The PDK used here is ASAP7 with modified .lib files: the timing, capacitance and power values were changed, while the .lef, .gds and wire RC files are unchanged. All results below are for the modified .lib, and differ from what the original PDK gives.

## src/rtl/sfx_sequencer.sv

```systemverilog
// Game-event sound-effect sequencer: turns single-cycle paddle/wall/score events
// into timed note sequences for the downstream square-wave tone generator.
//
// state    | meaning
// ---------+-----------------------------------------------------------
// S_IDLE   | no effect playing, note=0
// S_PLAY   | current (fx, step) note driven, prescaler and tick counter run
// S_FINISH | one cycle after the last step of an effect: note=0, done=1
module sfx_sequencer #(
    parameter int TICK_DIV = 1048576
) (
    input  logic       clk_i,
    input  logic       rst_n_i,
    input  logic       enable_i,
    input  logic       ev_hit_i,
    input  logic       ev_wall_i,
    input  logic       ev_score_i,
    output logic [7:0] note_o,
    output logic       busy_o,
    output logic [1:0] active_fx_o,
    output logic       done_o
);

    typedef enum logic [1:0] {
        S_IDLE   = 2'd0,
        S_PLAY   = 2'd1,
        S_FINISH = 2'd2
    } state_t;

    localparam logic [23:0] PRESC_MAX = 24'(TICK_DIV - 1);

    function automatic logic [7:0] fx_note(input logic [1:0] fx, input logic [1:0] step);
        logic [7:0] n;
        case ({fx, step})
            4'b01_00: n = 8'd36;
            4'b10_00: n = 8'd24;
            4'b11_00: n = 8'd28;
            4'b11_01: n = 8'd32;
            4'b11_10: n = 8'd35;
            4'b11_11: n = 8'd40;
            default:  n = 8'd0;
        endcase
        return n;
    endfunction

    function automatic logic [3:0] fx_dur(input logic [1:0] fx, input logic [1:0] step);
        logic [3:0] d;
        case ({fx, step})
            4'b01_00: d = 4'd2;
            4'b10_00: d = 4'd3;
            4'b11_00: d = 4'd4;
            4'b11_01: d = 4'd4;
            4'b11_10: d = 4'd4;
            4'b11_11: d = 4'd8;
            default:  d = 4'd0;
        endcase
        return d;
    endfunction

    state_t      state_q, state_d;
    logic [1:0]  fx_q, fx_d;
    logic [1:0]  step_q, step_d;
    logic [3:0]  rem_q, rem_d;
    logic [23:0] presc_q, presc_d;
    logic [7:0]  note_q, note_d;
    logic        busy_q, busy_d;
    logic        done_q, done_d;

    logic [1:0]  req_pri;
    logic        accept;
    logic        last_step;

    // Only the highest asserted event is considered; the rest are dropped.
    assign req_pri   = ev_score_i ? 2'd3 : (ev_wall_i ? 2'd2 : (ev_hit_i ? 2'd1 : 2'd0));
    assign accept    = enable_i && (req_pri != 2'd0) && ((state_q != S_PLAY) || (req_pri > fx_q));
    assign last_step = (fx_q == 2'd3) ? (step_q == 2'd3) : 1'b1;

    always_comb begin
        state_d = state_q;
        fx_d    = fx_q;
        step_d  = step_q;
        rem_d   = rem_q;
        presc_d = presc_q;
        done_d  = 1'b0;

        if (!enable_i) begin
            state_d = S_IDLE;
            fx_d    = 2'd0;
            step_d  = 2'd0;
            rem_d   = 4'd0;
            presc_d = 24'd0;
        end else if (accept) begin
            // Pre-emption restarts the prescaler so the first step runs full length.
            state_d = S_PLAY;
            fx_d    = req_pri;
            step_d  = 2'd0;
            rem_d   = fx_dur(req_pri, 2'd0);
            presc_d = 24'd0;
        end else begin
            case (state_q)
                S_PLAY: begin
                    if (presc_q == PRESC_MAX) begin
                        presc_d = 24'd0;
                        if (rem_q == 4'd1) begin
                            if (last_step) begin
                                state_d = S_FINISH;
                                fx_d    = 2'd0;
                                step_d  = 2'd0;
                                rem_d   = 4'd0;
                                done_d  = 1'b1;
                            end else begin
                                step_d = step_q + 2'd1;
                                rem_d  = fx_dur(fx_q, step_q + 2'd1);
                            end
                        end else begin
                            rem_d = rem_q - 4'd1;
                        end
                    end else begin
                        presc_d = presc_q + 24'd1;
                    end
                end
                S_FINISH: state_d = S_IDLE;
                default:  state_d = S_IDLE;
            endcase
        end

        busy_d = (state_d == S_PLAY);
        note_d = busy_d ? fx_note(fx_d, step_d) : 8'd0;
    end

    always_ff @(posedge clk_i or negedge rst_n_i) begin
        if (!rst_n_i) begin
            state_q <= S_IDLE;
            fx_q    <= 2'd0;
            step_q  <= 2'd0;
            rem_q   <= 4'd0;
            presc_q <= 24'd0;
            note_q  <= 8'd0;
            busy_q  <= 1'b0;
            done_q  <= 1'b0;
        end else begin
            state_q <= state_d;
            fx_q    <= fx_d;
            step_q  <= step_d;
            rem_q   <= rem_d;
            presc_q <= presc_d;
            note_q  <= note_d;
            busy_q  <= busy_d;
            done_q  <= done_d;
        end
    end

    assign note_o      = note_q;
    assign busy_o      = busy_q;
    assign active_fx_o = fx_q;
    assign done_o      = done_q;

endmodule
```

## config.mk

```make
export PLATFORM = asap7
export DESIGN_NAME = sfx_sequencer
export DESIGN_NICKNAME = d
export VERILOG_FILES = /design/src/rtl/sfx_sequencer.sv
export SDC_FILE = /design/constraint.sdc
export NUM_CORES = 1
export LEC_CHECK = 0
export ABC_AREA = 1
export BUFFER_PORTS_ARGS = -buffer_cell BUFx3_ASAP7_75t_R
export CAP_MARGIN = 5
export CORE_MARGIN = 1.2
export CORE_UTILIZATION = 45
export CORNER = WC
export DETAILED_ROUTE_END_ITERATION = 8
export GPL_TIMING_DRIVEN = 0
export HOLD_SLACK_MARGIN = 8.0
export PLACE_DENSITY = 0.69
export SKIP_CTS_REPAIR_TIMING = 1
export SYNTH_ARGS = -nofsm -noshare
export SYNTH_HDL_FRONTEND = slang
export SYNTH_SLANG_ARGS = --single-unit
export WC_NLDM_LIB_FILES = /design/modified/asap7sc7p5t_AO_RVT_SS_nldm_211120.lib /design/modified/asap7sc7p5t_INVBUF_RVT_SS_nldm_220122.lib /design/modified/asap7sc7p5t_OA_RVT_SS_nldm_211120.lib /design/modified/asap7sc7p5t_SIMPLE_RVT_SS_nldm_211120.lib /design/modified/asap7sc7p5t_SEQ_RVT_SS_nldm_220123.lib
```

## constraint.sdc

```tcl
# times in ps, capacitances in fF
create_clock -name clk_i -period 600 [get_ports clk_i]
set_clock_uncertainty 10 [all_clocks]
set_input_delay 60 -clock clk_i [delete_from_list [all_inputs] [get_ports clk_i]]
set_output_delay 60 -clock clk_i [all_outputs]
set_load 2 [all_outputs]
```

## asap7_excerpts/config.mk

```make
# Excerpt of asap7/config.mk
# The design's config.mk overrides what is set with ?=.
export DONT_USE_CELLS          = *x1p*_ASAP7* *xp*_ASAP7*
export DONT_USE_CELLS          += SDF* ICG*
export MIN_ROUTING_LAYER       ?= M2
export MIN_CLK_ROUTING_LAYER   ?= M4
export MAX_ROUTING_LAYER       ?= M7
```

## asap7_excerpts/tech.lef

```lef
# Excerpt of asap7/lef/asap7_tech_1x_201209.lef
LAYER M1
  TYPE ROUTING ;
  DIRECTION VERTICAL ;
  PITCH 0.036 ;
  WIDTH 0.018 ;
END M1
LAYER M2
  TYPE ROUTING ;
  DIRECTION HORIZONTAL ;
  WIDTH 0.018 ;
  PITCH 0.045 0.036 ;
END M2
LAYER M3
  TYPE ROUTING ;
  DIRECTION VERTICAL ;
  PITCH 0.036 ;
  WIDTH 0.018 ;
END M3
LAYER M4
  TYPE ROUTING ;
  DIRECTION HORIZONTAL ;
  PITCH 0.048 ;
  WIDTH 0.024 ;
END M4
LAYER M5
  TYPE ROUTING ;
  DIRECTION VERTICAL ;
  PITCH 0.048 ;
  WIDTH 0.024 ;
END M5
LAYER M6
  TYPE ROUTING ;
  DIRECTION HORIZONTAL ;
  PITCH 0.064 ;
  WIDTH 0.032 ;
END M6
LAYER M7
  TYPE ROUTING ;
  DIRECTION VERTICAL ;
  PITCH 0.064 ;
  WIDTH 0.032 ;
  TYPE ROUTING ;
  DIRECTION VERTICAL ;
END M7
# Excerpt of asap7/lef/asap7sc7p5t_28_R_1x_220121a.lef
SITE asap7sc7p5t
  CLASS CORE ;
  SIZE 0.054 BY 0.270 ;
END asap7sc7p5t
```

## asap7_excerpts/setRC.tcl

```tcl
# Excerpt of asap7/setRC.tcl
# Resistance in kohm and capacitance in fF, per um of wire. Final timing uses extracted values instead.
set_layer_rc -layer M2 -resistance 4.62311E-02 -capacitance 1.84542E-01
set_layer_rc -layer M3 -resistance 3.63251E-02 -capacitance 1.53955E-01
set_layer_rc -layer M4 -resistance 2.03083E-02 -capacitance 1.89434E-01
set_layer_rc -layer M5 -resistance 1.93005E-02 -capacitance 1.71593E-01
set_layer_rc -layer M6 -resistance 1.18619E-02 -capacitance 1.76146E-01
set_layer_rc -layer M7 -resistance 1.25311E-02 -capacitance 1.47030E-01
set_wire_rc -signal -resistance 3.23151E-02 -capacitance 1.73323E-01
set_wire_rc -clock -resistance 5.13971E-02 -capacitance 1.44549E-01
```

## asap7_excerpts/modified/cells.lib

```liberty
/* modified .lib (not the original values) */
/* An excerpt, not the whole library; the values are the modified ones that the flow read. It holds,
   for a selection of cell families, the type with the most total area after synthesis of run 1. It
   also covers part of the worst setup path after layout of run 1. Delay tables are given for some
   arcs of that path, cut to the rows and columns near its slews and loads. Where several tables fit
   an arc's edges, the slowest sets its delay; tables that set no delay on this path are left out.
   Further tables are examples, with their first few index points only. Units and nominal
   conditions, the same in each file, are given once. Everything else is left out. */
/* /design/modified/asap7sc7p5t_AO_RVT_SS_nldm_211120.lib (modified) */
library (asap7sc7p5t_AO_RVT_SS_nldm_211120) {
  delay_model : table_lookup;
  capacitive_load_unit (1,ff);
  leakage_power_unit : "1pW";
  time_unit : "1ps";
  voltage_unit : "1V";
  input_threshold_pct_fall : 50;
  input_threshold_pct_rise : 50;
  nom_voltage : 0.63;
  output_threshold_pct_fall : 50;
  output_threshold_pct_rise : 50;
  slew_lower_threshold_pct_fall : 10;
  slew_lower_threshold_pct_rise : 10;
  slew_upper_threshold_pct_fall : 90;
  slew_upper_threshold_pct_rise : 90;
  lu_table_template (delay_template_7x7_x1) {
    variable_1 : input_net_transition;
    variable_2 : total_output_net_capacitance;
  }
  cell (AOI21x1_ASAP7_75t_R) {
    area : 0.11664;
    leakage_power () {
      value : 2803.59;
    }
    pin (Y) {
      direction : output;
      function : "(!A1 * !B) + (!A2 * !B)";
    }
    pin (A1) {
      direction : input;
      capacitance : 0.977977;
    }
    pin (A2) {
      direction : input;
      capacitance : 0.841084;
    }
    pin (B) {
      direction : input;
      capacitance : 1.01303;
    }
  }
  cell (AOI221x1_ASAP7_75t_R) {
    area : 0.20412;
    pin (Y) {
      direction : output;
      function : "(!A1 * !B1 * !C) + (!A1 * !B2 * !C) + (!A2 * !B1 * !C) + (!A2 * !B2 * !C)";
      timing () {
        related_pin : "C";
        timing_sense : negative_unate;
        timing_type : combinational;
        when : "(A1 * !A2 * B1 * !B2)";
        cell_fall (delay_template_7x7_x1) {
          index_1 ("40, 80, 160");
          index_2 ("1.44, 2.88, 5.76");
          values ( \
            "30.4715, 40.8486, 60.8027", \
            "41.946, 54.9073, 75.4777", \
            "58.4968, 76.0356, 102.678" \
          );
        }
      }
    }
    pin (A1) {
      direction : input;
      capacitance : 0.779839;
    }
    pin (A2) {
      direction : input;
      capacitance : 0.736942;
    }
    pin (B1) {
      direction : input;
      capacitance : 0.781027;
    }
    pin (B2) {
      direction : input;
      capacitance : 0.743121;
    }
    pin (C) {
      direction : input;
      capacitance : 0.77579;
    }
  }
}
/* /design/modified/asap7sc7p5t_INVBUF_RVT_SS_nldm_220122.lib (modified) */
library (asap7sc7p5t_INVBUF_RVT_SS_nldm_211120) {
  lu_table_template (delay_template_7x7_x1) {
    variable_1 : input_net_transition;
    variable_2 : total_output_net_capacitance;
  }
  power_lut_template (power_template_7x7_x1) {
    variable_1 : input_transition_time;
    variable_2 : total_output_net_capacitance;
  }
  cell (BUFx2_ASAP7_75t_R) {
    area : 0.0729;
    leakage_power () {
      value : 1848.18;
    }
    pin (Y) {
      direction : output;
      function : "A";
    }
    pin (A) {
      direction : input;
      capacitance : 0.49637;
    }
  }
  cell (BUFx6f_ASAP7_75t_R) {
    area : 0.1458;
    pin (Y) {
      direction : output;
      function : "A";
      timing () {
        related_pin : "A";
        timing_sense : positive_unate;
        timing_type : combinational;
        cell_rise (delay_template_7x7_x1) {
          index_1 ("40, 80");
          index_2 ("5.76, 11.52, 23.04");
          values ( \
            "47.6992, 56.5543, 73.1835", \
            "60.1159, 69.0967, 85.7911" \
          );
        }
      }
    }
    pin (A) {
      direction : input;
      capacitance : 1.09686;
    }
  }
  cell (INVx1_ASAP7_75t_R) {
    area : 0.04374;
    leakage_power () {
      value : 636.442;
    }
    pin (Y) {
      direction : output;
      function : "!A";
      internal_power () {
        related_pin : "A";
        rise_power (power_template_7x7_x1) {
          index_1 ("5, 10, 20");
          index_2 ("0.72, 1.44, 2.88");
          values ( \
            "0.125601, 0.12754, 0.128918", \
            "0.12201, 0.124774, 0.126399", \
            "0.117896, 0.119807, 0.121843" \
          );
        }
      }
    }
    pin (A) {
      direction : input;
      capacitance : 0.671369;
    }
  }
  cell (INVx3_ASAP7_75t_R) {
    area : 0.0729;
    pin (Y) {
      direction : output;
      function : "!A";
      timing () {
        related_pin : "A";
        timing_sense : negative_unate;
        timing_type : combinational;
        cell_rise (delay_template_7x7_x1) {
          index_1 ("20, 40, 80");
          index_2 ("1.44, 2.88, 5.76");
          values ( \
            "15.0566, 19.6336, 26.9554", \
            "19.8422, 26.2033, 35.78", \
            "25.8736, 34.7061, 48.2324" \
          );
        }
      }
    }
    pin (A) {
      direction : input;
      capacitance : 1.90492;
    }
  }
}
/* /design/modified/asap7sc7p5t_OA_RVT_SS_nldm_211120.lib (modified) */
library (asap7sc7p5t_OA_RVT_SS_nldm_211120) {
  lu_table_template (delay_template_7x7_x1) {
    variable_1 : input_net_transition;
    variable_2 : total_output_net_capacitance;
  }
  cell (OA21x2_ASAP7_75t_R) {
    area : 0.10206;
    leakage_power () {
      value : 3918.22;
    }
    pin (Y) {
      direction : output;
      function : "(A1 * B) + (A2 * B)";
    }
    pin (A1) {
      direction : input;
      capacitance : 0.600216;
    }
    pin (A2) {
      direction : input;
      capacitance : 0.635221;
    }
    pin (B) {
      direction : input;
      capacitance : 0.621981;
    }
  }
  cell (OAI21x1_ASAP7_75t_R) {
    area : 0.11664;
    pin (Y) {
      direction : output;
      function : "(!A1 * !A2) + (!B)";
      timing () {
        related_pin : "A2";
        timing_sense : negative_unate;
        timing_type : combinational;
        cell_rise (delay_template_7x7_x1) {
          index_1 ("40, 80, 160");
          index_2 ("5.76, 11.52, 23.04");
          values ( \
            "56.7051, 93.5896, 167.054", \
            "66.9983, 103.936, 177.414", \
            "83.4906, 123.965, 197.782" \
          );
        }
      }
    }
    pin (A1) {
      direction : input;
      capacitance : 1.20304;
    }
    pin (A2) {
      direction : input;
      capacitance : 1.02301;
    }
    pin (B) {
      direction : input;
      capacitance : 1.36605;
    }
  }
}
/* /design/modified/asap7sc7p5t_SIMPLE_RVT_SS_nldm_211120.lib (modified) */
library (asap7sc7p5t_SIMPLE_RVT_SS_nldm_211120) {
  lu_table_template (delay_template_7x7_x1) {
    variable_1 : input_net_transition;
    variable_2 : total_output_net_capacitance;
  }
  power_lut_template (power_template_7x7_x1) {
    variable_1 : input_transition_time;
    variable_2 : total_output_net_capacitance;
  }
  cell (AND3x1_ASAP7_75t_R) {
    area : 0.08748;
    leakage_power () {
      value : 1447.49;
    }
    pin (Y) {
      direction : output;
      function : "(A * B * C)";
      timing () {
        related_pin : "A";
        timing_sense : positive_unate;
        timing_type : combinational;
        cell_rise (delay_template_7x7_x1) {
          index_1 ("5, 10, 20");
          index_2 ("0.72, 1.44, 2.88");
          values ( \
            "46.2791, 54.6979, 69.3034", \
            "48.026, 56.3952, 71.0424", \
            "52.0303, 60.4241, 75.061" \
          );
        }
      }
    }
    pin (A) {
      direction : input;
      capacitance : 0.603535;
    }
    pin (B) {
      direction : input;
      capacitance : 0.562246;
    }
    pin (C) {
      direction : input;
      capacitance : 0.561377;
    }
  }
  cell (NAND2x1_ASAP7_75t_R) {
    area : 0.08748;
    leakage_power () {
      value : 968.905;
    }
    pin (Y) {
      direction : output;
      function : "(!A) + (!B)";
      timing () {
        related_pin : "A";
        timing_sense : negative_unate;
        timing_type : combinational;
        cell_rise (delay_template_7x7_x1) {
          index_1 ("5, 10, 20");
          index_2 ("0.72, 1.44");
          values ( \
            "20.8328, 27.4385", \
            "23.1211, 29.7836", \
            "28.0446, 34.6667" \
          );
        }
      }
    }
    pin (A) {
      direction : input;
      capacitance : 1.19312;
    }
    pin (B) {
      direction : input;
      capacitance : 1.19253;
    }
  }
  cell (NOR2x1_ASAP7_75t_R) {
    area : 0.08748;
    leakage_power () {
      value : 1744.76;
    }
    pin (Y) {
      direction : output;
      function : "(!A * !B)";
      timing () {
        related_pin : "B";
        timing_sense : negative_unate;
        timing_type : combinational;
        cell_fall (delay_template_7x7_x1) {
          index_1 ("80, 160");
          index_2 ("2.88, 5.76");
          values ( \
            "37.0998, 50.7204", \
            "51.3206, 70.1308" \
          );
        }
      }
      internal_power () {
        related_pin : "B";
        rise_power (power_template_7x7_x1) {
          index_1 ("5, 10");
          index_2 ("0.72, 1.44");
          values ( \
            "0.186226, 0.188936", \
            "0.181232, 0.184484" \
          );
        }
      }
    }
    pin (A) {
      direction : input;
      capacitance : 0.864989;
    }
    pin (B) {
      direction : input;
      capacitance : 0.879202;
    }
  }
  cell (OR3x1_ASAP7_75t_R) {
    area : 0.08748;
    leakage_power () {
      value : 1886.73;
    }
    pin (Y) {
      direction : output;
      function : "(A) + (B) + (C)";
      timing () {
        related_pin : "A";
        timing_sense : positive_unate;
        timing_type : combinational;
        cell_rise (delay_template_7x7_x1) {
          index_1 ("5, 10, 20");
          index_2 ("0.72, 1.44, 2.88");
          values ( \
            "16.5557, 20.7498, 28.7867", \
            "18.0566, 22.2713, 30.346", \
            "21.0497, 25.2421, 33.2251" \
          );
        }
      }
    }
    pin (A) {
      direction : input;
      capacitance : 0.664507;
    }
    pin (B) {
      direction : input;
      capacitance : 0.618193;
    }
    pin (C) {
      direction : input;
      capacitance : 0.618823;
    }
  }
  cell (TIEHIx1_ASAP7_75t_R) {
    area : 0.04374;
    leakage_power () {
      value : 1.68149;
    }
    pin (H) {
      direction : output;
      function : "1";
    }
  }
  cell (XOR2x2_ASAP7_75t_R) {
    area : 0.16038;
    leakage_power () {
      value : 3521.94;
    }
    pin (Y) {
      direction : output;
      function : "(A * !B) + (!A * B)";
      timing () {
        related_pin : "A";
        timing_sense : positive_unate;
        timing_type : combinational;
        when : "!B";
        cell_rise (delay_template_7x7_x1) {
          index_1 ("5, 10, 20");
          index_2 ("1.44, 2.88");
          values ( \
            "40.8197, 48.3646", \
            "42.6196, 50.1484", \
            "45.7202, 53.2487" \
          );
        }
      }
    }
    pin (A) {
      direction : input;
      capacitance : 1.07601;
    }
    pin (B) {
      direction : input;
      capacitance : 1.14447;
    }
  }
}
/* /design/modified/asap7sc7p5t_SEQ_RVT_SS_nldm_220123.lib (modified) */
library (asap7sc7p5t_SEQ_RVT_SS_nldm_220123) {
  lu_table_template (delay_template_7x7) {
    variable_1 : input_net_transition;
    variable_2 : total_output_net_capacitance;
  }
  power_lut_template (passive_power_template_7x1) {
    variable_1 : input_transition_time;
  }
  cell (DFFASRHQNx1_ASAP7_75t_R) {
    area : 0.37908;
    leakage_power () {
      value : 7247.95;
    }
    pin (QN) {
      direction : output;
      function : "IQN";
      timing () {
        related_pin : "CLK";
        timing_sense : non_unate;
        timing_type : rising_edge;
        cell_fall (delay_template_7x7) {
          index_1 ("40, 80, 160");
          index_2 ("1.44, 2.88");
          values ( \
            "84.7712, 96.568", \
            "93.9444, 105.742", \
            "106.946, 118.74" \
          );
        }
      }
    }
    pin (CLK) {
      direction : input;
      capacitance : 0.577196;
      internal_power () {
        when : "(!D * !RESETN * !SETN * !QN)";
        rise_power (passive_power_template_7x1) {
          index_1 ("5, 10");
          values ( \
            "0.265335, 0.26337" \
          );
        }
      }
    }
    pin (D) {
      direction : input;
      capacitance : 0.701989;
    }
    pin (RESETN) {
      direction : input;
      capacitance : 0.936353;
    }
    pin (SETN) {
      direction : input;
      capacitance : 1.36513;
    }
    ff (IQN,IQNN) {
      clear : "!SETN";
      clocked_on : "CLK";
      next_state : "!D";
      preset : "!RESETN";
    }
  }
}
```

# results with the modified .lib
* After elaboration in Yosys (flattened, before gate mapping)
Cells that the tools add are included. Widths: inputs -> output; s select.
Operators by class: $add $sub $neg 3, order comparisons 1, eq/ne operators 24, mux-type cells 42, reductions and logical operators 6
Operators by type and width (count):
- $mux 24 | 4
- $eq 4x4->1 const B | 10
- $mux 2 | 20
- $pmux 6 s6 | 1
- $add 24x1->24 const B | 1
- $eq 24x20->1 const B | 1
- $mux 4 | 6
- $pmux 4 s4 | 1
- $pmux 3 s3 | 1
- $eq 2x2->1 const B | 4
- $eq 4x3->1 const B | 2
- $mux 1 | 8
- $mux 8 | 1
- $eq 2x1->1 const B | 3
- $ne 3x1->1 const B | 2
- $eq 4x1->1 const B | 1
- $sub 4x1->4 const B | 1
- $reduce_or 3->1 | 1
- $add 2x1->2 const B | 1
- $gt 2x2->1 | 1
- $logic_and 1x1->1 | 2
- $ne 2x1->1 const B | 1
- $reduce_and 2->1 | 1
- $reduce_bool 2->1 | 1
- $logic_or 1x1->1 | 1
Word-level totals: flip-flop bits (word level) 44, input bits 6, output and inout bits 12, word-level logic and storage cells 84

* Logic depth before layout (Yosys ltp)
Gate-level depths: netlist of run 1.
word-level depth 11, mapped depth 14, depth with buffers taken out 13

* Worst setup path before layout of run 1
OpenSTA, ideal clock, no wires.
kind register to register, start point reg done_o (netlist name), end point reg presc_q[19], arrival 457.1 ps, required time 560.9 ps, setup slack 103.8 ps, cell stages (with the launch flop) 12, buffers on the path 1, period minus slack after synthesis 496.2 ps, path through DFFASRHQNx1 -> INVx3 -> NOR2x2 -> INVx3 -> AOI221x1 -> OAI21x1 -> NOR2x2 -> BUFx6f -> NOR3x2 -> INVx2 -> AO21x1 -> NOR2x1
RTL lines:
- end signal: assignment | RTL line 146 | presc_q <= presc_d;
- end: declaration | RTL line 64 | logic [23:0] presc_q, presc_d;

* Use of the excerpt's cells after synthesis of run 1
Cells by type:
- DFFASRHQNx1 | count 39, area of all instances 14.784 um2
- NOR2x1 | count 73, area of all instances 6.386 um2
- INVx1 | count 63, area of all instances 2.756 um2
- AOI21x1 | count 23, area of all instances 2.683 um2
- OA21x2 | count 15, area of all instances 1.531 um2
- AND3x1 | count 12, area of all instances 1.050 um2
- NAND2x1 | count 10, area of all instances 0.875 um2
- OAI21x1 | count 5, area of all instances 0.583 um2
- BUFx2 | count 6, area of all instances 0.437 um2
- BUFx6f | count 3, area of all instances 0.437 um2
- OR3x1 | count 4, area of all instances 0.350 um2
- XOR2x2 | count 2, area of all instances 0.321 um2
- INVx3 | count 3, area of all instances 0.219 um2
- AOI221x1 | count 1, area of all instances 0.204 um2
- TIEHIx1 | count 1, area of all instances 0.044 um2
- types not in the excerpt (15) | count 61, area of all instances 7.407 um2
- all cells | count 321, area of all instances 40.066 um2

* Slew, load and delay along the final worst setup path of run 1
Extracted parasitics: loads include the wires, and delays are computed at the effective capacitance, not at the whole load.
Start of the path: kind register to register, clock arrival at the launching flip-flop 112.6 ps
Arcs:
- DFFASRHQNx1 | arc CLK to QN, transitions rise to fall, wire delay to the input 0.0 ps, input transition 86.8 ps, fanout 1, load 1.94 fF, cell delay 99.0 ps, arrival at the output 211.6 ps
- INVx3 | arc A to Y, transitions fall to rise, wire delay to the input 0.1 ps, input transition 42.3 ps, fanout 2, load 2.43 fF, cell delay 24.6 ps, arrival at the output 236.4 ps
- NOR2x2 | arc B to Y, transitions rise to fall, wire delay to the input 0.1 ps, input transition 28.4 ps, fanout 9, load 11.12 fF, cell delay 33.2 ps, arrival at the output 269.7 ps
- INVx3 | arc A to Y, transitions fall to rise, wire delay to the input 1.8 ps, input transition 56.7 ps, fanout 4, load 3.91 fF, cell delay 33.6 ps, arrival at the output 305.0 ps
- AOI221x1 | arc C to Y, transitions rise to fall, wire delay to the input 0.5 ps, input transition 41.4 ps, fanout 2, load 2.06 fF, cell delay 35.3 ps, arrival at the output 340.8 ps
- OAI21x1 | arc A2 to Y, transitions fall to rise, wire delay to the input 0.2 ps, input transition 61.5 ps, fanout 5, load 6.85 fF, cell delay 68.6 ps, arrival at the output 409.6 ps
- NOR2x1 | arc B to Y, transitions rise to fall, wire delay to the input 1.3 ps, input transition 115.1 ps, fanout 5, load 5.70 fF, cell delay 58.6 ps, arrival at the output 469.5 ps
- NOR2x2 | arc B to Y, transitions fall to rise, wire delay to the input 0.4 ps, input transition 66.1 ps, fanout 10, load 11.42 fF, cell delay 50.1 ps, arrival at the output 520.0 ps
- BUFx6f | arc A to Y, transitions rise to rise, wire delay to the input 2.2 ps, input transition 78.4 ps, fanout 10, load 9.71 fF, cell delay 64.7 ps, arrival at the output 586.9 ps
- AOI21x1 | arc A1 to Y, transitions rise to fall, wire delay to the input 0.8 ps, input transition 42.7 ps, fanout 1, load 1.34 fF, cell delay 23.7 ps, arrival at the output 611.4 ps
- INVx2 | arc A to Y, transitions fall to rise, wire delay to the input 0.1 ps, input transition 25.3 ps, fanout 1, load 0.90 fF, cell delay 16.2 ps, arrival at the output 627.7 ps
At the end point: arrival 627.7 ps, required time 680.3 ps, setup slack 52.5 ps

# results with the modified .lib
==> results of run 1 <==
## worst min-delay path, stage by stage
cell,delay (ps)
BUFx3,33
NOR2x1,17
NOR2x1,14
AOI21x1,21
INVx2,20
## area by class of cell
class	instances	area, sq um	area share [%]
timing repair buffer	22	2.202	4.703
clock buffer	8	0.8602	1.837
sequential	39	14.78	31.58
buffer	10	0.9623	2.055
tie	41	1.793	3.831
tap	68	1.983	4.235
inverter	73	3.383	7.225
multi-input combinational	197	20.85	44.53
## cells in the mapped netlist (2+ instances only)
| cell type | instances |
|---|---|
| AND2x2 | 8 |
| AND3x1 | 12 |
| AO21x1 | 14 |
| AOI211x1 | 4 |
| AOI21x1 | 23 |
| BUFx2 | 6 |
| BUFx6f | 3 |
| DFFASRHQNx1 | 39 |
| INVx1 | 63 |
| INVx2 | 7 |
| INVx3 | 3 |
| NAND2x1 | 10 |
| NOR2x1 | 73 |
| NOR2x2 | 4 |
| NOR3x1 | 14 |
| NOR3x2 | 2 |
| OA21x2 | 15 |
| OAI21x1 | 5 |
| OR3x1 | 4 |
| XOR2x2 | 2 |
## path summary, 6_finish.rpt
path                                         from                       end  slack [ps]  cells past startpoint
min in group asynchronous                 rst_n_i   presc_q[16]$_DFFE_PN0P_          34                      4
hold / removal                         ev_score_i  active_fx_o[1]$_DFF_PN0_          10                      5
setup / recovery                 done_o$_DFF_PN0_      rem_q[1]$_DFFE_PN0P_          53                     10
hold reg to reg            presc_q[3]$_DFFE_PN0P_    presc_q[3]$_DFFE_PN0P_          60                      1
setup reg to reg                 done_o$_DFF_PN0_      rem_q[1]$_DFFE_PN0P_          53                     10
max in group asynchronous                 rst_n_i    presc_q[7]$_DFFE_PN0P_         483                      4
## registers in the layout (all words and copies together), names as in the netlist
name and cells:
presc_q 24, note_o 5, rem_q 4, active_fx_o 2, step_q 2, done_o 1, state_q 1
## cells by family (layout without fill, tap and decap cells)
| kind of cell | count (synthesis) | in the layout | share of synthesized area, % |
|---|---|---|---|
| AOI/OAI and AO/OA | 64 | 64 | 17.87 |
| xor gates and xnor gates | 2 | 2 | 0.8006 |
| buffers and inverters | 83 | 113 | 10.84 |
| DFF | 39 | 39 | 36.90 |
| other | 2 | 41 | 0.2183 |
| and+or+nand+nor | 131 | 131 | 33.37 |
## layer usage
| metal | part of all wire (%) | vias to the layer above | global-route usage [%] |
|---|---|---|---|
| M7 | 0 | - | 0 |
| M5 | 2.1 | 0 | 1.375 |
| M6 | 0 | 0 | 0 |
| M4 | 5.1 | 15 | 1.678 |
| M3 | 50 | 86 | 11.87 |
| M2 | 42 | 1419 | 13.72 |
| M1 | - | 1078 | - |
## through the flow
step	hold WS, ps	util, %
floorplan	26.55	-
CTS	-4.138	53.55
global route	8.862	54.59
global placement	61.35	52.55
finish	9.893	54.59
detailed placement	63.78	52.55
## power breakdown
part / total (mW) / internal [mW] / switching (mW) / leakage, nW
sequential: 0.0552 / 0.0517 / 0.00334 / 135
clock: 0.0424 / 0.0194 / 0.0230 / 14.3
combinational: 0.0455 / 0.0180 / 0.0270 / 442
total: 0.143 / 0.0892 / 0.0534 / 591
==> flow_summary.yaml, run 1 <==
status:
  outcome: "finished clean"
finish:
  syn_to_final_growth_pct: 16.85
  instances_no_fill: 458
  final_nets: 395
  diodes: 0
  final_common_cell: "NOR2x1"
  layout_common_cells: "NOR2x1 (73), INVx1 (63), DFFASRHQNx1 (39), TIEHIx1 (39), AOI21x1 (23)"
  layout-drive-gt1-share_pct: 21.79
  fill_cells: 499
  design_area_sq_um: 46.82
route:
  drt_pass1_iterations: 2
  via_count: 2598
  drt-vias-per-instance: 5.672
  wl_m3_microns: 314
  drc: 0
  post_drt_wl_per_cell_microns: 1.365
  m4_length_microns: 32
  wl_m2_microns: 265
  drt.antenna.violating_nets: 0
  drt_iter0_markers: 29
  routed_wl_microns: 625
floorplan:
  rows: 34
  fp.dieH_microns: 11.84
  fp.dieW_microns: 11.84
  initial_core_util_pct: 46.72
  io_pins: 18
  die_area_sq_um: 140.1
  coreArea_sq_um: 85.76
clocking:
  clk_path_buf_depth: 2
  h-tree-depth: 2
  clk_latency_ps: 114
  cts_buffers: 5
  clk_pin_slew_ps: 87
  cts_tree: "built"
  cts_root_buffer: "BUFx2"
  cts.sink_count: 39
sta:
  finalHoldViolCount: 0
  worst_pin_slew_ps: 115.1
  final.period_utilization_pct: 91.24
  finalCriticalPeriod_ps: 547.5
  finalMaxSlewViolations: 0
  setup-violations-final: 0
  max_slew_margin_pct: 64.02
  setup_tns_ps: 0
  rsz0062_at_grt: "no"
  layout_setup_ws_ps: 52.53
  fmax_mhz: 1827
synthesis:
  ys_seq_elements: 39
  ys.flop_type: "DFFASRHQNx1"
  synth_top_area_share_pct: 36.90
  yosys_warnings: 1
  yosys.area.top_type: "DFFASRHQNx1"
  async_flop_share_pct: 100.0
  yosysSeqAreaShare_pct: 36.90
  syn_avg_cell_area_sq_um: 0.1248
  synth_cell_types: 30
  yosys-top-cells-area: "DFFASRHQNx1 (37%), NOR2x1 (16%), INVx1 (6.9%)"
  synth_cells: 321
  netlist_area_sq_um: 40.07
worst_setup_path:
  cpPeakStageDelay_ps: 99
  crit_chain: "INVx3 > NOR2x2 > INVx3 > AOI221x1 > OAI21x1 > NOR2x1 > NOR2x2 > BUFx6f > AOI21x1 > INVx2"
  cp-end-kind: "register"
  worstPathArrival_ps: 628
  slowest_stage: "DFFASRHQNx1"
  path_max_fanout: 10
  required_ps: 680
  cp_top_family: "simple AND/OR/NAND/NOR gates"
  crit_buf_inv: 4
  path_class: "register to register"
  cp-start-kind: "register"
place:
  io_buffer_count: 15
  dpl-instance-area_sq_um: 45.07
  dp_hpwl_microns: 488.1
  dp.cells: 443
  post-place-ws_ps: 65.09
  globalplace.congestion: 0.5528
power:
  power_uw: 143.1
  p_leak_nw: 591.2
  peakVddDrop_mv: 0.9774
  power_density_nw_per_um2: 3057
run:
  drv_cap: 0
global_route:
  grt_usage_pct: 5.881
  grt_pass1_vias: 2432
  grt_overflow: 0
  grt_max_degree: 40
  grt_pass1_wl_mm: 1.087
hold_path:
  hold_class: "input pin to register"
Note: power is estimated with default switching activity, not from simulation.
==> inputs of run 2 (changes only) <==
--- a/config.mk
+++ b/config.mk
@@ -14,7 +14,7 @@
 export DETAILED_ROUTE_END_ITERATION = 8
 export GPL_TIMING_DRIVEN = 0
 export HOLD_SLACK_MARGIN = 8.0
-export PLACE_DENSITY = 0.69
+export PLACE_DENSITY = 0.71
 export SKIP_CTS_REPAIR_TIMING = 1
 export SYNTH_ARGS = -nofsm -noshare
 export SYNTH_HDL_FRONTEND = slang
==> constraint.sdc (replaced) <==
# times in ps, capacitances in fF
create_clock -name clk_i -period 470 [get_ports clk_i]
set_clock_uncertainty 10 [all_clocks]
set_input_delay 47 -clock clk_i [delete_from_list [all_inputs] [get_ports clk_i]]
set_output_delay 47 -clock clk_i [all_outputs]
set_load 2 [all_outputs]
# results with the modified .lib
==> run 2 against run 1 <==
The flow now finishes with violations (negative setup slack). Die area unchanged. Non-clock buffer count up 57. Clock-buffer cell count down 2. Sequential share of layout area down 4.2 points. Via count increased by 12%. Flip-flop and latch count stayed put. Sequential power rose by 28%. Final area grew 15%. Routed wire length increased by 20%. Utilization rose by 8.4 points.
==> flow_summary.yaml, run 2 (synthesis results as in run 1) <==
status:
  outcome: "finished with violations"
  violations: "negative setup slack"
worst_setup_path:
  path_max_fanout: 7
  crit_buf_inv: 4
  path_class: "register to register"
  reg2reg_depth: 11
  timing.rr.end: "presc_q[19]$_DFFE_PN0P_"
  slowest_stage: "DFFASRHQNx1"
  reg2reg_from: "done_o$_DFF_PN0_"
  cp-end-kind: "register"
  crit_chain: "INVx3 > NOR2x2 > INVx4 > AOI221x1 > OAI21x1 > NOR2x2 > BUFx12f > NOR3x2 > INVx2 > AO21x1 > NOR2x1"
  cp-start-kind: "register"
  crit_top_cell: "NOR2x2"
  reg2reg_setup_slack_ps: -35
  cp_top_family: "compound AO/OA/AOI/OAI gates"
  cpPeakStageDelay_ps: 101
  worstPathArrival_ps: 586
  required_ps: 552
hold_path:
  holdPathStages: 5
  min_to: "rem_q[1]$_DFFE_PN0P_"
  hold_class: "input pin to register"
  hold_start: "ev_score_i"
clocking:
  clk_path_buf_depth: 2
  h-tree-depth: 2
  cts.sink_count: 39
  clk_pin_slew_ps: 88
  cts_tree: "built"
  cts_root_buffer: "BUFx2"
  clk_latency_ps: 114
  cts_buffers: 5
sta:
  finalCriticalPeriod_ps: 504.8
  worst_pin_slew_ps: 103.0
  setup-violations-final: 28
  rsz0062_at_grt: "yes"
  fmax_mhz: 1981
  layout_setup_ws_ps: -34.78
  finalHoldViolCount: 0
  setup_tns_ps: -538.0
  final.period_utilization_pct: 107.4
  max_slew_margin_pct: 67.80
  finalMaxSlewViolations: 0
route:
  drc: 0
  routed_wl_microns: 747
  drt.antenna.violating_nets: 0
  drt_iter0_markers: 47
  drt_pass1_iterations: 3
  wl_m2_microns: 294
  drt-vias-per-instance: 5.654
  post_drt_wl_per_cell_microns: 1.453
  via_count: 2906
  m4_length_microns: 40
  wl_m3_microns: 396
power:
  peakVddDrop_mv: 1.332
  p_leak_nw: 760.6
  power_density_nw_per_um2: 3678
place:
  globalplace.congestion: 0.5424
  dp_hpwl_microns: 487.2
  dpl-instance-area_sq_um: 45.18
  post-place-ws_ps: -70.42
  dp.cells: 443
  io_buffer_count: 15
floorplan:
  fp.dieH_microns: 11.84
  initial_core_util_pct: 46.72
  fp.dieW_microns: 11.84
  coreArea_sq_um: 85.76
  die_area_sq_um: 140.1
  io_pins: 18
  rows: 34
global_route:
  use_m3_pct: 11.85
  grt_overflow: 0
  use_m2_pct: 13.90
  grt_pass1_wl_mm: 1.087
  busiest_layer: "M2"
  grt_pass1_vias: 2452
  grt_max_degree: 40
  grt_usage_pct: 5.893
  m4_usage_pct: 1.418
finish:
  instances_no_fill: 514
  layout_common_cells: "NOR2x1 (65), BUFx3 (61), INVx1 (53)"
  final_common_cell: "NOR2x1"
  regMostFlops: "presc_q"
  syn_to_final_growth_pct: 34.86
  design_area_sq_um: 54.03
  layout-drive-gt1-share_pct: 36.77
  largest_reg_flops: 24
  diodes: 0
  final_nets: 452
run:
  drv_cap: 0
-- run 2: cell count changes in the layout (fill, tap and decap cells not counted), moves of 7 or more --
cell / change
BUFx3: +44
INVx1: -10
BUFx6f: +9
NOR2x1: -8
NOR2x2: +8
INVx2: +7
-- run 2: layer usage --
layer | share of wire [%] | vias to the layer above
M7 | 0 | -
M6 | 0 | 0
M5 | 2.0 | 0
M4 | 5.4 | 15
M3 | 53 | 93
M2 | 39 | 1607
M1 | - | 1191
-- run 2: per-stage QoR --
| step | total power, mW | utilization (%) | hold slack [ps] |
|---|---|---|---|
| after floorplan | 0.1187 | - | 13.55 |
| after global placement | 0.1285 | 52.69 | 62.51 |
| after detailed placement | 0.1290 | 52.69 | 62.80 |
| after CTS | 0.1739 | 53.43 | -16.83 |
| after global routing | 0.2057 | 63.01 | 9.059 |
| final | 0.1987 | 63.01 | 9.640 |
-- run 2: worst max-delay path by stage --
stage / from / endpoint / slack [ps] / depth (start not counted)
3_3_place_gp: done_o$_DFF_PN0_ / rem_q[1]$_DFFE_PN0P_ / -64 / 10
3_5_place_dp: done_o$_DFF_PN0_ / rem_q[1]$_DFFE_PN0P_ / -70 / 10
4_1_cts: done_o$_DFF_PN0_ / rem_q[1]$_DFFE_PN0P_ / -84 / 10
2_1_floorplan: done_o$_DFF_PN0_ / presc_q[19]$_DFFE_PN0P_ / -26 / 11
6_report: done_o$_DFF_PN0_ / presc_q[19]$_DFFE_PN0P_ / -35 / 11
5_1_grt: done_o$_DFF_PN0_ / presc_q[19]$_DFFE_PN0P_ / -51 / 11
-- run 2: final cells by class --
class / instances / area, sq um
tie: 41 / 1.793
tap: 68 / 1.983
buffer: 8 / 1.152
clock inverter: 1 / 0.07290
clock buffer: 6 / 0.5686
sequential: 39 / 14.78
inverter: 73 / 3.645
fill: 470 / 31.73
timing repair buffer: 81 / 8.238
multi-input combinational: 197 / 21.80
-- run 2: power breakdown --
part | internal (mW) | switching [mW] | total (mW)
registers | 0.0660 | 0.00459 | 0.0708
logic | 0.0396 | 0.0417 | 0.0819
clock network | 0.0166 | 0.0295 | 0.0461
-- run 2: worst register-to-register path, stage delays in order (launching register included) --
cell,delay [ps]
DFFASRHQNx1,101
INVx3,26
NOR2x2,19
INVx4,18
AOI221x1,29
OAI21x1,67
NOR2x2,58
BUFx12f,57
NOR3x2,27
INVx2,24
AO21x1,35
NOR2x1,13
==> inputs of run 3 (changes only) <==
--- a/config.mk
+++ b/config.mk
@@ -14,7 +14,7 @@
 export DETAILED_ROUTE_END_ITERATION = 8
 export GPL_TIMING_DRIVEN = 0
 export HOLD_SLACK_MARGIN = 8.0
-export PLACE_DENSITY = 0.71
+export PLACE_DENSITY = 0.65
 export SKIP_CTS_REPAIR_TIMING = 1
 export SYNTH_ARGS = -nofsm -noshare
 export SYNTH_HDL_FRONTEND = slang
# results with the modified .lib
==> run 3 against run 2 <==
The run still ends with negative setup slack unresolved. Largest cell class unchanged. Via count shrank 2.8%. Clock-buffer cell count grew 1. Critical endpoint unchanged. Total power shrank 5.3%. Combinational power shrank 11%. Die area is the same. Cell count shrank 1.8%.
==> flow_summary.yaml, run 3 (synthesis results as in run 1) <==
floorplan:
  fp.dieH_microns: 11.84
  fp.dieW_microns: 11.84
  io_pins: 18
  rows: 34
  coreArea_sq_um: 85.76
  initial_core_util_pct: 46.72
  die_area_sq_um: 140.1
worst_setup_path:
  cp_top_family: "simple AND/OR/NAND/NOR gates"
  path_max_fanout: 4
  reg2reg_from: "presc_q[0]$_DFFE_PN0P_"
  required_ps: 553
  critPathLaunch: "presc_q[0]$_DFFE_PN0P_"
  slowest_stage: "DFFASRHQNx1"
  cpPeakStageDelay_ps: 109
  crit_buf_inv: 3
  worstPathArrival_ps: 570
  cp-end-kind: "register"
  path_class: "register to register"
  crit_chain: "NOR2x2 > NAND2x2 > BUFx3 > OR3x1 > NOR2x1 > INVx2 > OR3x1 > NOR3x2 > INVx3 > AO21x1 > NOR2x1"
  cp-start-kind: "register"
sta:
  layout_setup_ws_ps: -17.21
  setup_tns_ps: -177.1
  worst_pin_slew_ps: 92.09
  fmax_mhz: 2053
  max_slew_margin_pct: 71.22
  final.period_utilization_pct: 103.7
  finalHoldViolCount: 0
  rsz0062_at_grt: "yes"
  finalMaxSlewViolations: 0
  finalCriticalPeriod_ps: 487.2
  setup-violations-final: 23
finish:
  regMostFlops: "presc_q"
  post-route-util_pct: 60.74
  largest_reg_flops: 24
  final_nets: 442
  layout_common_cells: "NOR2x1 (68), BUFx3 (59), INVx1 (54)"
  final_common_cell: "NOR2x1"
  diodes: 0
  syn_to_final_growth_pct: 30.02
  layout-drive-gt1-share_pct: 33.87
clocking:
  cts_tree: "built"
  cts_root_buffer: "BUFx2"
  cts.sink_count: 39
  h-tree-depth: 2
  clk_pin_slew_ps: 86
  clk_latency_ps: 118
  clk_path_buf_depth: 2
  cts_buffers: 5
power:
  power_density_nw_per_um2: 3613
  power_uw: 188.2
  peakVddDrop_mv: 1.217
  p_leak_nw: 718.1
route:
  drt-vias-per-instance: 5.594
  drt_pass1_iterations: 3
  post_drt_wl_per_cell_microns: 1.400
  drt.antenna.violating_nets: 0
  drc: 0
  drt_iter0_markers: 43
  via_count: 2825
  routed_wl_microns: 707
global_route:
  grt_pass1_wl_mm: 1.089
  m4_usage_pct: 1.563
  use_m2_pct: 13.25
  use_m3_pct: 12.16
  grt_pass1_vias: 2478
  grt_usage_pct: 5.923
  grt_overflow: 0
  busiest_layer: "M2"
  grt_max_degree: 40
place:
  dp_hpwl_microns: 492.7
  globalplace.congestion: 0.5361
  post-place-ws_ps: -68.93
  io_buffer_count: 15
hold_path:
  hold_class: "input pin to asynchronous set/reset pin"
run:
  drv_cap: 0
status:
  violations: "negative setup slack"
  outcome: "finished with violations"
## run 3: metrics by stage
| stage | area, sq um | cells | hold slack [ps] |
|---|---|---|---|
| 6_report | 52.09 | 505 | 10.02 |
| 5_1_grt | 52.09 | 505 | 6.772 |
| 4_1_cts | 45.80 | 451 | -16.50 |
| 3_5_place_dp | 45.18 | 443 | 62.81 |
| 3_3_place_gp | 45.18 | 443 | 62.90 |
| 2_1_floorplan | 41.89 | 360 | 13.55 |
## run 3: worst min-delay path, cell delays in order
cell and delay (ps):
BUFx2 25, BUFx2 31, BUFx3 36, BUFx12f 44
## run 3: cell type report
| class | count | area [sq um] |
|---|---|---|
| repair buffers | 71 | 6.794 |
| fillers | 490 | 33.67 |
| flip-flops and latches | 39 | 14.78 |
| clock buffers | 7 | 0.5395 |
| well taps | 68 | 1.983 |
| tie cells | 41 | 1.793 |
| plain buffers | 8 | 1.152 |
| multi-input cells | 197 | 21.37 |
| inverters | 73 | 3.601 |
| clock inverters | 1 | 0.07290 |
## run 3: routing by layer
metal	wire (microns)	part of all wire, %	up-vias
M1	-	-	1173
M2	277	39	1536
M3	367	52	96
M4	43	6.1	20
M5	19	2.7	0
M6	0	0	0
M7	0	0	-
## run 3: worst paths after layout
kind,end,cells after the start,slack [ps]
worst min register to register,presc_q[3]$_DFFE_PN0P_,1,59
worst max register to register,presc_q[19]$_DFFE_PN0P_,11,-17
min in group clk_i,note_o[3]$_DFF_PN0_,7,16
worst max-delay path,presc_q[19]$_DFFE_PN0P_,11,-17
max in group asynchronous,rem_q[0]$_DFFE_PN0P_,5,311
worst min-delay path,presc_q[1]$_DFFE_PN0P_,4,10
## run 3: power by group
group | internal (mW) | total (mW) | switching (mW)
sequential | 0.0661 | 0.0708 | 0.00465
clock | 0.0143 | 0.0447 | 0.0304
combinational | 0.0337 | 0.0727 | 0.0384
total | 0.114 | 0.188 | 0.0734
